--- src/rtl/tdm_demux4.sv ---
// tdm_demux4: receive end of a 4-slot TDM link.
// Locks onto frame_sync, steers accepted samples into slot registers by a
// 2-bit slot counter and publishes the four lanes as one registered word per frame.
// Optional build macro: TDM_DEMUX_STICKY_ERR_EN (err latches until reset).
module tdm_demux4 #(
    parameter int unsigned WIDTH = 1
) (
    input  logic               clk,
    input  logic               rst_n,
    input  logic [WIDTH-1:0]   in,
    input  logic               in_valid,
    input  logic               frame_sync,
    output logic [4*WIDTH-1:0] out,
    output logic               out_valid,
    output logic [1:0]         slot,
    output logic               locked,
    output logic               err
);

    typedef enum logic {
        HUNT   = 1'b0,
        LOCKED = 1'b1
    } state_t;

    state_t             state_q, state_n;
    logic [1:0]         slot_q, slot_n;
    logic [WIDTH-1:0]   lane0_q, lane0_n;
    logic [WIDTH-1:0]   lane1_q, lane1_n;
    logic [WIDTH-1:0]   lane2_q, lane2_n;
    logic [4*WIDTH-1:0] out_q, out_n;
    logic               out_valid_n, out_valid_q;
    logic               err_n, err_q;
    logic               sync_err;

    // State, slot counter, lanes and outputs; async reset clears everything.
    always_ff @(posedge clk or negedge rst_n) begin
        if (!rst_n) begin
            state_q     <= HUNT;
            slot_q      <= '0;
            lane0_q     <= '0;
            lane1_q     <= '0;
            lane2_q     <= '0;
            out_q       <= '0;
            out_valid_q <= 1'b0;
            err_q       <= 1'b0;
        end else begin
            state_q     <= state_n;
            slot_q      <= slot_n;
            lane0_q     <= lane0_n;
            lane1_q     <= lane1_n;
            lane2_q     <= lane2_n;
            out_q       <= out_n;
            out_valid_q <= out_valid_n;
            err_q       <= err_n;
        end
    end

    // Sync error: frame_sync on an accepted sample while locked and not at slot 0.
    always_comb begin
        sync_err = in_valid && frame_sync && (state_q == LOCKED) && (slot_q != 2'd0);
    end

    // Next-state, lane steering and frame publication.
    always_comb begin
        state_n     = state_q;
        slot_n      = slot_q;
        lane0_n     = lane0_q;
        lane1_n     = lane1_q;
        lane2_n     = lane2_q;
        out_n       = out_q;
        out_valid_n = 1'b0;

        if (in_valid) begin
            unique case (state_q)
                HUNT: begin
                    if (frame_sync) begin
                        lane0_n = in;
                        slot_n  = 2'd1;
                        state_n = LOCKED;
                    end
                end
                LOCKED: begin
                    if (sync_err) begin
                        // Error takes priority over slot-3 completion: restart the frame at lane0.
                        lane0_n = in;
                        slot_n  = 2'd1;
                    end else begin
                        unique case (slot_q)
                            2'd0: begin
                                lane0_n = in;
                                slot_n  = 2'd1;
                            end
                            2'd1: begin
                                lane1_n = in;
                                slot_n  = 2'd2;
                            end
                            2'd2: begin
                                lane2_n = in;
                                slot_n  = 2'd3;
                            end
                            2'd3: begin
                                out_n       = {in, lane2_q, lane1_q, lane0_q};
                                out_valid_n = 1'b1;
                                slot_n      = 2'd0;
                            end
                            default: ;
                        endcase
                    end
                end
                default: ;
            endcase
        end
    end

    // Error flag: sticky latch or single-cycle pulse depending on build.
    always_comb begin
`ifdef TDM_DEMUX_STICKY_ERR_EN
        err_n = err_q | sync_err;
`else
        err_n = sync_err;
`endif
    end

    // Drive ports from registers.
    always_comb begin
        out       = out_q;
        out_valid = out_valid_q;
        slot      = slot_q;
        locked    = (state_q == LOCKED);
        err       = err_q;
    end

endmodule
--- config.mk ---
export PLATFORM = ihp-sg13g2
export DESIGN_NAME = tdm_demux4
export DESIGN_NICKNAME = d
export VERILOG_FILES = /design/src/rtl/tdm_demux4.sv
export SDC_FILE = /design/constraint.sdc
export NUM_CORES = 1
export LEC_CHECK = 0
export ABC_AREA = 1
export BUFFER_PORTS_ARGS = -buffer_cell sg13g2_buf_2
export CAP_MARGIN = 20
export CORE_AREA = 30 30 93 96
export DETAILED_ROUTE_END_ITERATION = 8
export DIE_AREA = 0 0 123 126
export GPL_TIMING_DRIVEN = 1
export PLACE_DENSITY_LB_ADDON = 0.08
export SYNTH_ARGS = -nofsm -noshare
export SYNTH_HDL_FRONTEND = slang
export SYNTH_SLANG_ARGS = --single-unit
--- constraint.sdc ---
create_clock -name clk -period 2.4 [get_ports clk]
set_input_delay 0.72 -clock clk [delete_from_list [all_inputs] [get_ports clk]]
set_output_delay 0.72 -clock clk [all_outputs]
set_load 0.02 [all_outputs]
==> flow_summary.toml, run 1 <==
[setup_path]
worst-endpoint-required_ns = 1.68
setup.worst_path.end_class = "output port"
r2r-end = "out[0]"
worstSetupStartpointType = "flop"
path_delay_family = "flip-flops"
cp_num_cells = 1
worst-r2r-setup-slack_ns = 1.48
worstPathCellList = "buf_2"
r2r_cells = 5
timing.critical_path.from = "slot[1]"
cp_num_buf_inv = 1
setup.worst_path.class = "flop to output port"
max_stage_delay_ns = 0.27
arrival_ns = 0.57
critical_path_peak_fanout = 7
critical_path.reg2reg.startpoint = "slot[0]"
cpMaxStageDelayCell = "dfrbpq_1"
crit_end = "slot[1]"

[route]
metal4_wirelength_um = 0
post_drt_wl_per_cell_um = 23.8
detailroute.via_count = 405
detail-route-antenna-nets = 0
drtPass1Iterations = 2
metal3_wl_post_dr_um = 938
drt-initial-drc-count = 5
avgViaCountPerCell = 5.40
metal2_length_um = 849
totalWireLength_um = 1790
route.detailed.drc = 0

[logic_synthesis]
post_synth_inst_count = 57
synth_common_cells = "dfrbpq_1 (12), nand2_1 (12), inv_1 (11)"
synthesis.area_sq_um = 943
ys_seq_elements = 12
mux_cell_area_share_after_synthesis_pct = 0
syn-num-nets = 62
synth_sequential_area_ratio_pct = 62.3
yosys.area.top_type_share_pct = 62.3
synthXorXnorAreaFrac_pct = 0
synth_area_per_cell_sq_um = 16.6
post_synth_and_or_nand_nor_area_fraction_pct = 19.8
ys_warn_count = 1
fraction_of_the_mapped_netlist_area_in_compound_gates_pct = 11.5
synthDominantAreaCellType = "dfrbpq_1"
synth_flop_cell = "dfrbpq_1"
synth_comb_area_leader = "simple AND/OR/NAND/NOR gates"
ys_types = 11
synth_area_leaders = "dfrbpq_1 (62%), nand2_1 (9.2%), o21ai_1 (7.7%)"

[clock_tree]
htree_levels = 1
tritoncts.num_buffers = 3
cts-root-buf = "buf_2"
clock_path_buffers = 2
cts.sink_count = 12
insertion_delay_ns = 0.16
ctsHoldBuffers = 0
cts_setup_buffers = 0
cts_tree = "built"
clk_pin_slew_ns = 0.07
cts_resized = 0

[global_route]
grt_pass1_wl_um = 2670
antenna_found_initial = 0
globalRouteTotalUtil_pct = 1.68
maximum_number_of_pins_on_one_net_before_global_route_repair = 8
grt_pass1_vias = 409
grt_remaining_overflow = 0

[die]
start_util_pct = 23.5
die_area_sq_mm = 0.0155
placementRows = 17
floorplan.die.width_um = 123
ios = 14
core_area_sq_mm = 0.00401
vertical_die_dimension_um = 126
tap-cell-count = 0

[sta]
setup_viol = 0
timing_max_transition_violations_final = 0
max_slew.worst_pin.slew_ns = 0.206
setup-tns-final_ns = 0
fmax_mhz = 774
max_clock_skew_ns = 0.000704
holdWs_ns = 0.297
post_layout_minimum_cycle_time_ns = 1.29
hold_violations = 0
number_of_max_fanout_violations_in_the_final_report = 0
final_min_period_over_clock_period_pct = 53.8
max_slew_margin_pct = 91.8
rsz0062_at_grt = "no"

[place]
hpwl_um = 1500
portBuffers = 13
finalWeightedCongestion = 0.491

[pwr]
total_leakage_power_nw = 182
max-vdd-ir-drop_v = 0.00116
netSwitchingFraction_pct = 22.7
sequentialPowerShare_pct = 68.3
p_per_area_mw_per_mm2 = 468
pwr-share-comb_pct = 19.0
intPower_w = 0.000398
switchingPower_w = 0.000117
share_clk_of_total_power_pct = 12.7

[finish]
final_nets = 82
n_diodes = 0
area_growth_synth_to_finish_pct = 16.9
drive_above_1_share_pct = 24.0

[job]
maxCapViolations = 0

[run_status]
status = "complete, no violations"

[hold_path]
worst_hold_path_type = "flop to flop"
[worst min path at each step]
stage,start,end,depth (start not counted)
floorplan,lane2_q,lane2_q,2
global placement,lane0_q,lane0_q,2
detailed placement,lane2_q,lane2_q,2
CTS,lane2_q,lane2_q,2
global route,lane0_q,lane0_q,2
finish,lane2_q,lane2_q,2
[power by group through the flow]
stage	Sequential (W)	Combinational, W	Clock, W
after floorplan	0.000376	0.0000366	0
after global placement	0.000359	0.000106	0
after detailed placement	0.000358	0.000102	0
after CTS	0.000353	0.000103	0.0000698
after global routing	0.000356	0.000110	0.0000775
final	0.000352	0.0000978	0.0000657
[registers in the layout (all words and copies together), names as in the netlist]
signal / flops
err: 1
lane0_q: 1
lane1_q: 1
lane2_q: 1
locked: 1
out: 4
out_valid: 1
slot: 2
[metal layers]
layer	global-route usage (%)	part of all wire, %
Metal2	3.35	47
Metal4	0	0
Metal3	3.35	52
Metal5	0	0
[placed cells by master, fill, tap and decap left out]
master / instances
a21oi_1: 4
buf_1: 2
buf_2: 16
dfrbpq_1: 12
inv_1: 11
nand2_1: 12
nand2_2: 1
nand3_1: 1
nand4_1: 1
nor2_1: 5
nor4_1: 1
nor4_2: 1
o21ai_1: 8
[through the flow]
step	utilization [%]	cell area, sq um	worst slack (ns)	std cells	total power, W
2_1_floorplan	-	943	1.12	57	0.000412
3_3_place_gp	26.8	1080	0.969	72	0.000465
3_5_place_dp	26.8	1080	0.965	72	0.000461
4_1_cts	27.5	1100	1.09	75	0.000526
5_1_grt	27.5	1100	1.05	75	0.000544
6_report	27.5	1100	1.11	75	0.000516
[logic make-up after synthesis]
family / after synthesis
AND/OR/NAND/NOR: 22
AO/OA/AOI/OAI: 12
flip-flops: 12
buffers and inverters: 11
[cell type report]
class,count,area [sq um]
clock buffer,3,27.2
fill,290,2910
inverter,11,59.9
multi-input combinational,34,296
sequential,12,588
timing repair buffer,15,132
No activity file was read; power rests on OpenSTA's default activity.
==> run 2, diff against run 1 <==
--- a/config.mk
+++ b/config.mk
@@ -5,7 +5,7 @@
 export SDC_FILE = /design/constraint.sdc
 export NUM_CORES = 1
 export LEC_CHECK = 0
-export ABC_AREA = 1
+export ABC_AREA = 0
 export BUFFER_PORTS_ARGS = -buffer_cell sg13g2_buf_2
 export CAP_MARGIN = 20
 export CORE_AREA = 30 30 93 96
==> constraint.sdc (replaced) <==
create_clock -name clk -period 1.3 [get_ports clk]
set_input_delay 0.39 -clock clk [delete_from_list [all_inputs] [get_ports clk]]
set_output_delay 0.39 -clock clk [all_outputs]
set_load 0.02 [all_outputs]
==> flow_summary.toml, run 2 <==
[clock_tree]
cts.sink_count = 12
insertion_delay_ns = 0.16
cts-root-buf = "buf_2"
ctsHoldBuffers = 0
htree_levels = 1
cts_tree = "built"
cts_setup_buffers = 0
tritoncts.num_buffers = 3
clk_pin_slew_ns = 0.07
cts_resized = 0
clock_path_buffers = 2

[logic_synthesis]
synth_common_cells = "dfrbpq_1 (12), mux2_1 (7), nand2_1 (3), o21ai_1 (3), inv_1 (2)"
synthesis.area_sq_um = 909
synth_flop_cell = "dfrbpq_1"
ys_types = 16
post_synth_inst_count = 38
ys_seq_elements = 12
ys_warn_count = 1
synth_area_leaders = "dfrbpq_1 (65%), mux2_1 (14%), o21ai_1 (3.0%)"
yosys.area.top_type_share_pct = 64.7
synth_sequential_area_ratio_pct = 64.7
syn-num-nets = 43
synthDominantAreaCellType = "dfrbpq_1"
post-synth-top-count-cell = "dfrbpq_1"
synth_area_per_cell_sq_um = 23.9

[run_status]
status = "complete, no violations"

[sta]
setup_slack_ns = 0.333
number_of_max_fanout_violations_in_the_final_report = 0
setup-tns-final_ns = 0
max_slew.worst_pin.slew_ns = 0.143
hold_violations = 0
max_clock_skew_ns = 0.00238
timing_max_transition_violations_final = 0
rsz0062_at_grt = "no"
post_layout_minimum_cycle_time_ns = 0.967
max_slew_margin_pct = 94.3
final_min_period_over_clock_period_pct = 74.4
setup_viol = 0
fmax_mhz = 1030

[setup_path]
setup.worst_path.class = "flop to output port"
cp_num_buf_inv = 1
worst-r2r-setup-slack_ns = 0.38
timing.critical_path.from = "locked"
setup.worst_path.end_class = "output port"
crit_end = "locked"
critical_path.reg2reg.startpoint = "locked"
r2r_cells = 3
arrival_ns = 0.58
worstSetupStartpointType = "flop"
path_delay_family = "flip-flops"
worstPathCellList = "buf_2"
r2r-end = "out[0]"
cp_num_cells = 1
max_stage_delay_ns = 0.27
worst-endpoint-required_ns = 0.91
critical_path_peak_fanout = 8
cpMaxStageDelayCell = "dfrbpq_1"

[finish]
fill_cells = 284
area_growth_synth_to_finish_pct = 14.4
final_nets = 61
n_diodes = 0
mostFrequentLayoutCell = "buf_2"
commonest_non_fill_non_tap_cells_in_the_layout = "buf_2 (17), dfrbpq_1 (12), mux2_1 (7)"
number_of_flip_flops_under_the_largest_register_name = 4
drive_above_1_share_pct = 33.3

[route]
route.detailed.drc = 0
totalWireLength_um = 1670
drt-initial-drc-count = 17
drtPass1Iterations = 2
post_drt_wl_per_cell_um = 30.9
detail-route-antenna-nets = 0
detailroute.via_count = 316
avgViaCountPerCell = 5.85

[place]
hpwl_um = 1360
portBuffers = 13
pre_cts_slack_ns = 0.159
finalWeightedCongestion = 0.482

[hold_path]
number_of_stages_on_the_worst_hold_path = 1
worst_hold_path_type = "flop to flop"
holdCritStartpoint = "out[1]"

[global_route]
globalRouteTotalUtil_pct = 1.57
grt_pass1_wl_um = 2480
grt_remaining_overflow = 0
grt_pass1_vias = 359
antenna_found_initial = 0
maximum_number_of_pins_on_one_net_before_global_route_repair = 9

[job]
maxCapViolations = 0

[pwr]
total_leakage_power_nw = 189
max-vdd-ir-drop_v = 0.00302
p_per_area_mw_per_mm2 = 932

[die]
tap-cell-count = 0
core_area_sq_mm = 0.00401
die_area_sq_mm = 0.0155
ios = 14
placementRows = 17
floorplan.die.width_um = 123
vertical_die_dimension_um = 126
start_util_pct = 22.7
[run 2: changes by cell type after synthesis, moves of 3 or more]
cell / before / now
inv_1: 11 / 2
nand2_1: 12 / 3
mux2_1: 0 / 7
nor2_1: 5 / 0
o21ai_1: 8 / 3
a21oi_1: 4 / 1
[run 2: logic make-up after synthesis]
logic type	synth area share (%)
compound gates	5.19
buf+inv	3.79
flops	64.7
mux	14.0
simple gates	12.4
[run 2: power breakdown]
part	switching, W	internal, W
Sequential	0.0000358	0.000629
Combinational	0.0000911	0.0000961
Clock	0.0000701	0.0000462
[run 2: worst min-delay path by stage]
stage and to:
4_1_cts lane0_q, 6_report out[1], 5_1_grt out[0], 2_1_floorplan out[0], 3_3_place_gp out[0], 3_5_place_dp out[1]
[run 2: final cells by class]
cell class | instances | area [sq um] | area share, %
Timing Repair Buffer | 14 | 127 | 12.2
Multi-Input combinational cell | 23 | 287 | 27.6
Clock buffer | 3 | 27.2 | 2.62
Sequential cell | 12 | 588 | 56.5
Inverter | 2 | 10.9 | 1.05
[run 2: metrics by stage]
| stage | hold slack [ns] | total power [W] | util [%] | cells | instance area (sq um) |
|---|---|---|---|---|---|
| after floorplan | 0.299 | 0.000782 | - | 38 | 909 |
| after CTS | 0.330 | 0.000988 | 25.9 | 54 | 1040 |
| after detailed placement | 0.311 | 0.000873 | 25.2 | 51 | 1010 |
| after global placement | 0.310 | 0.000877 | 25.2 | 51 | 1010 |
| after global routing | 0.341 | 0.00102 | 25.9 | 54 | 1040 |
| final | 0.325 | 0.000969 | 25.9 | 54 | 1040 |
[run 2: metal layers]
metal   vias to the layer above  global-route usage (%)  wire length (um)
Metal1                      174                       -                 -
Metal2                      142                    3.29               791
Metal3                        0                    3.02               877
Metal4                        0                       0                 0
Metal5                        -                       0                 0
==> run 3, diff against run 2 <==
==> constraint.sdc (replaced) <==
create_clock -name clk -period 0.9 [get_ports clk]
set_input_delay 0.27 -clock clk [delete_from_list [all_inputs] [get_ports clk]]
set_output_delay 0.27 -clock clk [all_outputs]
set_load 0.02 [all_outputs]
==> flow_summary.toml, run 3 (synthesis gave the netlist of run 2 again) <==
[route]
metal2_length_um = 818
route.detailed.drc = 0
post_drt_wl_per_cell_um = 27.8
metal4_wirelength_um = 0
highest_layer = "Metal3"
metal3_wl_post_dr_um = 904
drtPass1Iterations = 4
avgViaCountPerCell = 5.50
detailroute.via_count = 341
totalWireLength_um = 1720
detail-route-antenna-nets = 0
drt-initial-drc-count = 14

[sta]
max_clock_skew_ns = 0.00150
timing_max_transition_violations_final = 0
max_slew_margin_pct = 94.7
hold_violations = 0
setup_viol = 0
setup_slack_ns = 0.0566
number_of_max_fanout_violations_in_the_final_report = 0
rsz0062_at_grt = "no"
max_slew.worst_pin.slew_ns = 0.134
fmax_mhz = 1190
post_layout_minimum_cycle_time_ns = 0.843
final_min_period_over_clock_period_pct = 93.7

[pwr]
netSwitchingFraction_pct = 20.4
sequentialPowerShare_pct = 68.2
intPower_w = 0.00112
max-vdd-ir-drop_v = 0.00227
switchingPower_w = 0.000287
share_clk_of_total_power_pct = 11.9
total_leakage_power_nw = 186
p_per_area_mw_per_mm2 = 1260
pwr-share-comb_pct = 19.9

[setup_path]
cpMaxStageDelayCell = "dfrbpq_2"
max_stage_delay_ns = 0.21
critical_path.reg2reg.startpoint = "slot[0]"
setup.worst_path.class = "flop to output port"
r2r_cells = 3
r2r-end = "out[0]"
setup.worst_path.end_class = "output port"
worstPathCellList = "buf_1 > buf_2"
cp_num_buf_inv = 2
critical_path_peak_fanout = 3
worst-endpoint-required_ns = 0.63
path_delay_family = "flip-flops"
arrival_ns = 0.57
worstSetupStartpointType = "flop"
worst-r2r-setup-slack_ns = 0.08

[finish]
drive_above_1_share_pct = 33.9
mostFrequentLayoutCell = "buf_2"
number_of_flip_flops_under_the_largest_register_name = 4
commonest_non_fill_non_tap_cells_in_the_layout = "buf_2 (17), dfrbpq_1 (11), mux2_1 (7)"
area_growth_synth_to_finish_pct = 23.6
n_diodes = 0
stdcell_count = 62
final_nets = 69

[clock_tree]
cts_tree = "built"
tritoncts.num_buffers = 3
ctsHoldBuffers = 0
htree_levels = 1
cts.sink_count = 12
clk_pin_slew_ns = 0.06
cts_resized = 0
cts-root-buf = "buf_2"
cts_setup_buffers = 0
insertion_delay_ns = 0.16
clock_path_buffers = 2

[die]
vertical_die_dimension_um = 126
ios = 14
core_area_sq_mm = 0.00401
floorplan.die.width_um = 123
die_area_sq_mm = 0.0155
placementRows = 17
start_util_pct = 22.7
tap-cell-count = 0

[place]
portBuffers = 13
pre_cts_slack_ns = -0.0697
finalWeightedCongestion = 0.492
hpwl_um = 1410
place_inst = 59

[job]
maxCapViolations = 0

[global_route]
grt_remaining_overflow = 0
globalRouteTotalUtil_pct = 1.57
grt_pass1_vias = 379
grt_pass1_wl_um = 2510
maximum_number_of_pins_on_one_net_before_global_route_repair = 9
antenna_found_initial = 0

[hold_path]
worst_hold_path_type = "primary input to async pin"

[run_status]
status = "complete, no violations"
## run 3: through the flow
step,instance area (sq um),utilization (%),hold WS [ns],setup TNS (ns),total power [W]
global route,1120,28.0,0.309,0,0.00148
global placement,1080,26.9,0.309,-0.322,0.00127
detailed placement,1080,26.9,0.309,-0.366,0.00127
floorplan,909,-,0.299,0,0.00113
finish,1120,28.0,0.318,0,0.00141
CTS,1110,27.6,0.316,0,0.00144
## run 3: worst max path at each step
stage / from / to / slack (ns) / depth (start not counted)
2_1_floorplan: locked / out[0] / 0.007 / 4
3_3_place_gp: in_valid / out[3] / -0.07 / 4
3_5_place_dp: in_valid / out[0] / -0.07 / 4
4_1_cts: slot[0] / slot[0] / 0.01 / 2
5_1_grt: slot[0] / slot[0] / 0.003 / 2
6_report: slot[0] / slot[0] / 0.06 / 2
## run 3: worst reg2reg max path, delay by kind of cell (launching register included)
kind / cells / stage delay, ns
DFF: 1 / 0.21
and+or+nand+nor: 2 / 0.32
muxes: 1 / 0.19
## run 3: routing by layer
metal	up-vias	GRT usage, %
Metal4	0	0
Metal1	190	-
Metal2	151	3.32
Metal5	-	0
Metal3	0	2.97
## run 3: layout make-up
cell class,instances,area (sq um)
multi-input cells,23,287
fillers,276,2890
clock buffers,3,27.2
inverters,2,10.9
repair buffers,22,209
flip-flops and latches,12,590
## run 3: power groups by stage
| stage | clock network, W | logic (W) | registers, W |
|---|---|---|---|
| final | 0.000168 | 0.000280 | 0.000963 |
| after CTS | 0.000182 | 0.000291 | 0.000965 |
| after global placement | 0 | 0.000293 | 0.000980 |
| after global routing | 0.000200 | 0.000307 | 0.000973 |
| after floorplan | 0 | 0.000104 | 0.00102 |
| after detailed placement | 0 | 0.000291 | 0.000979 |
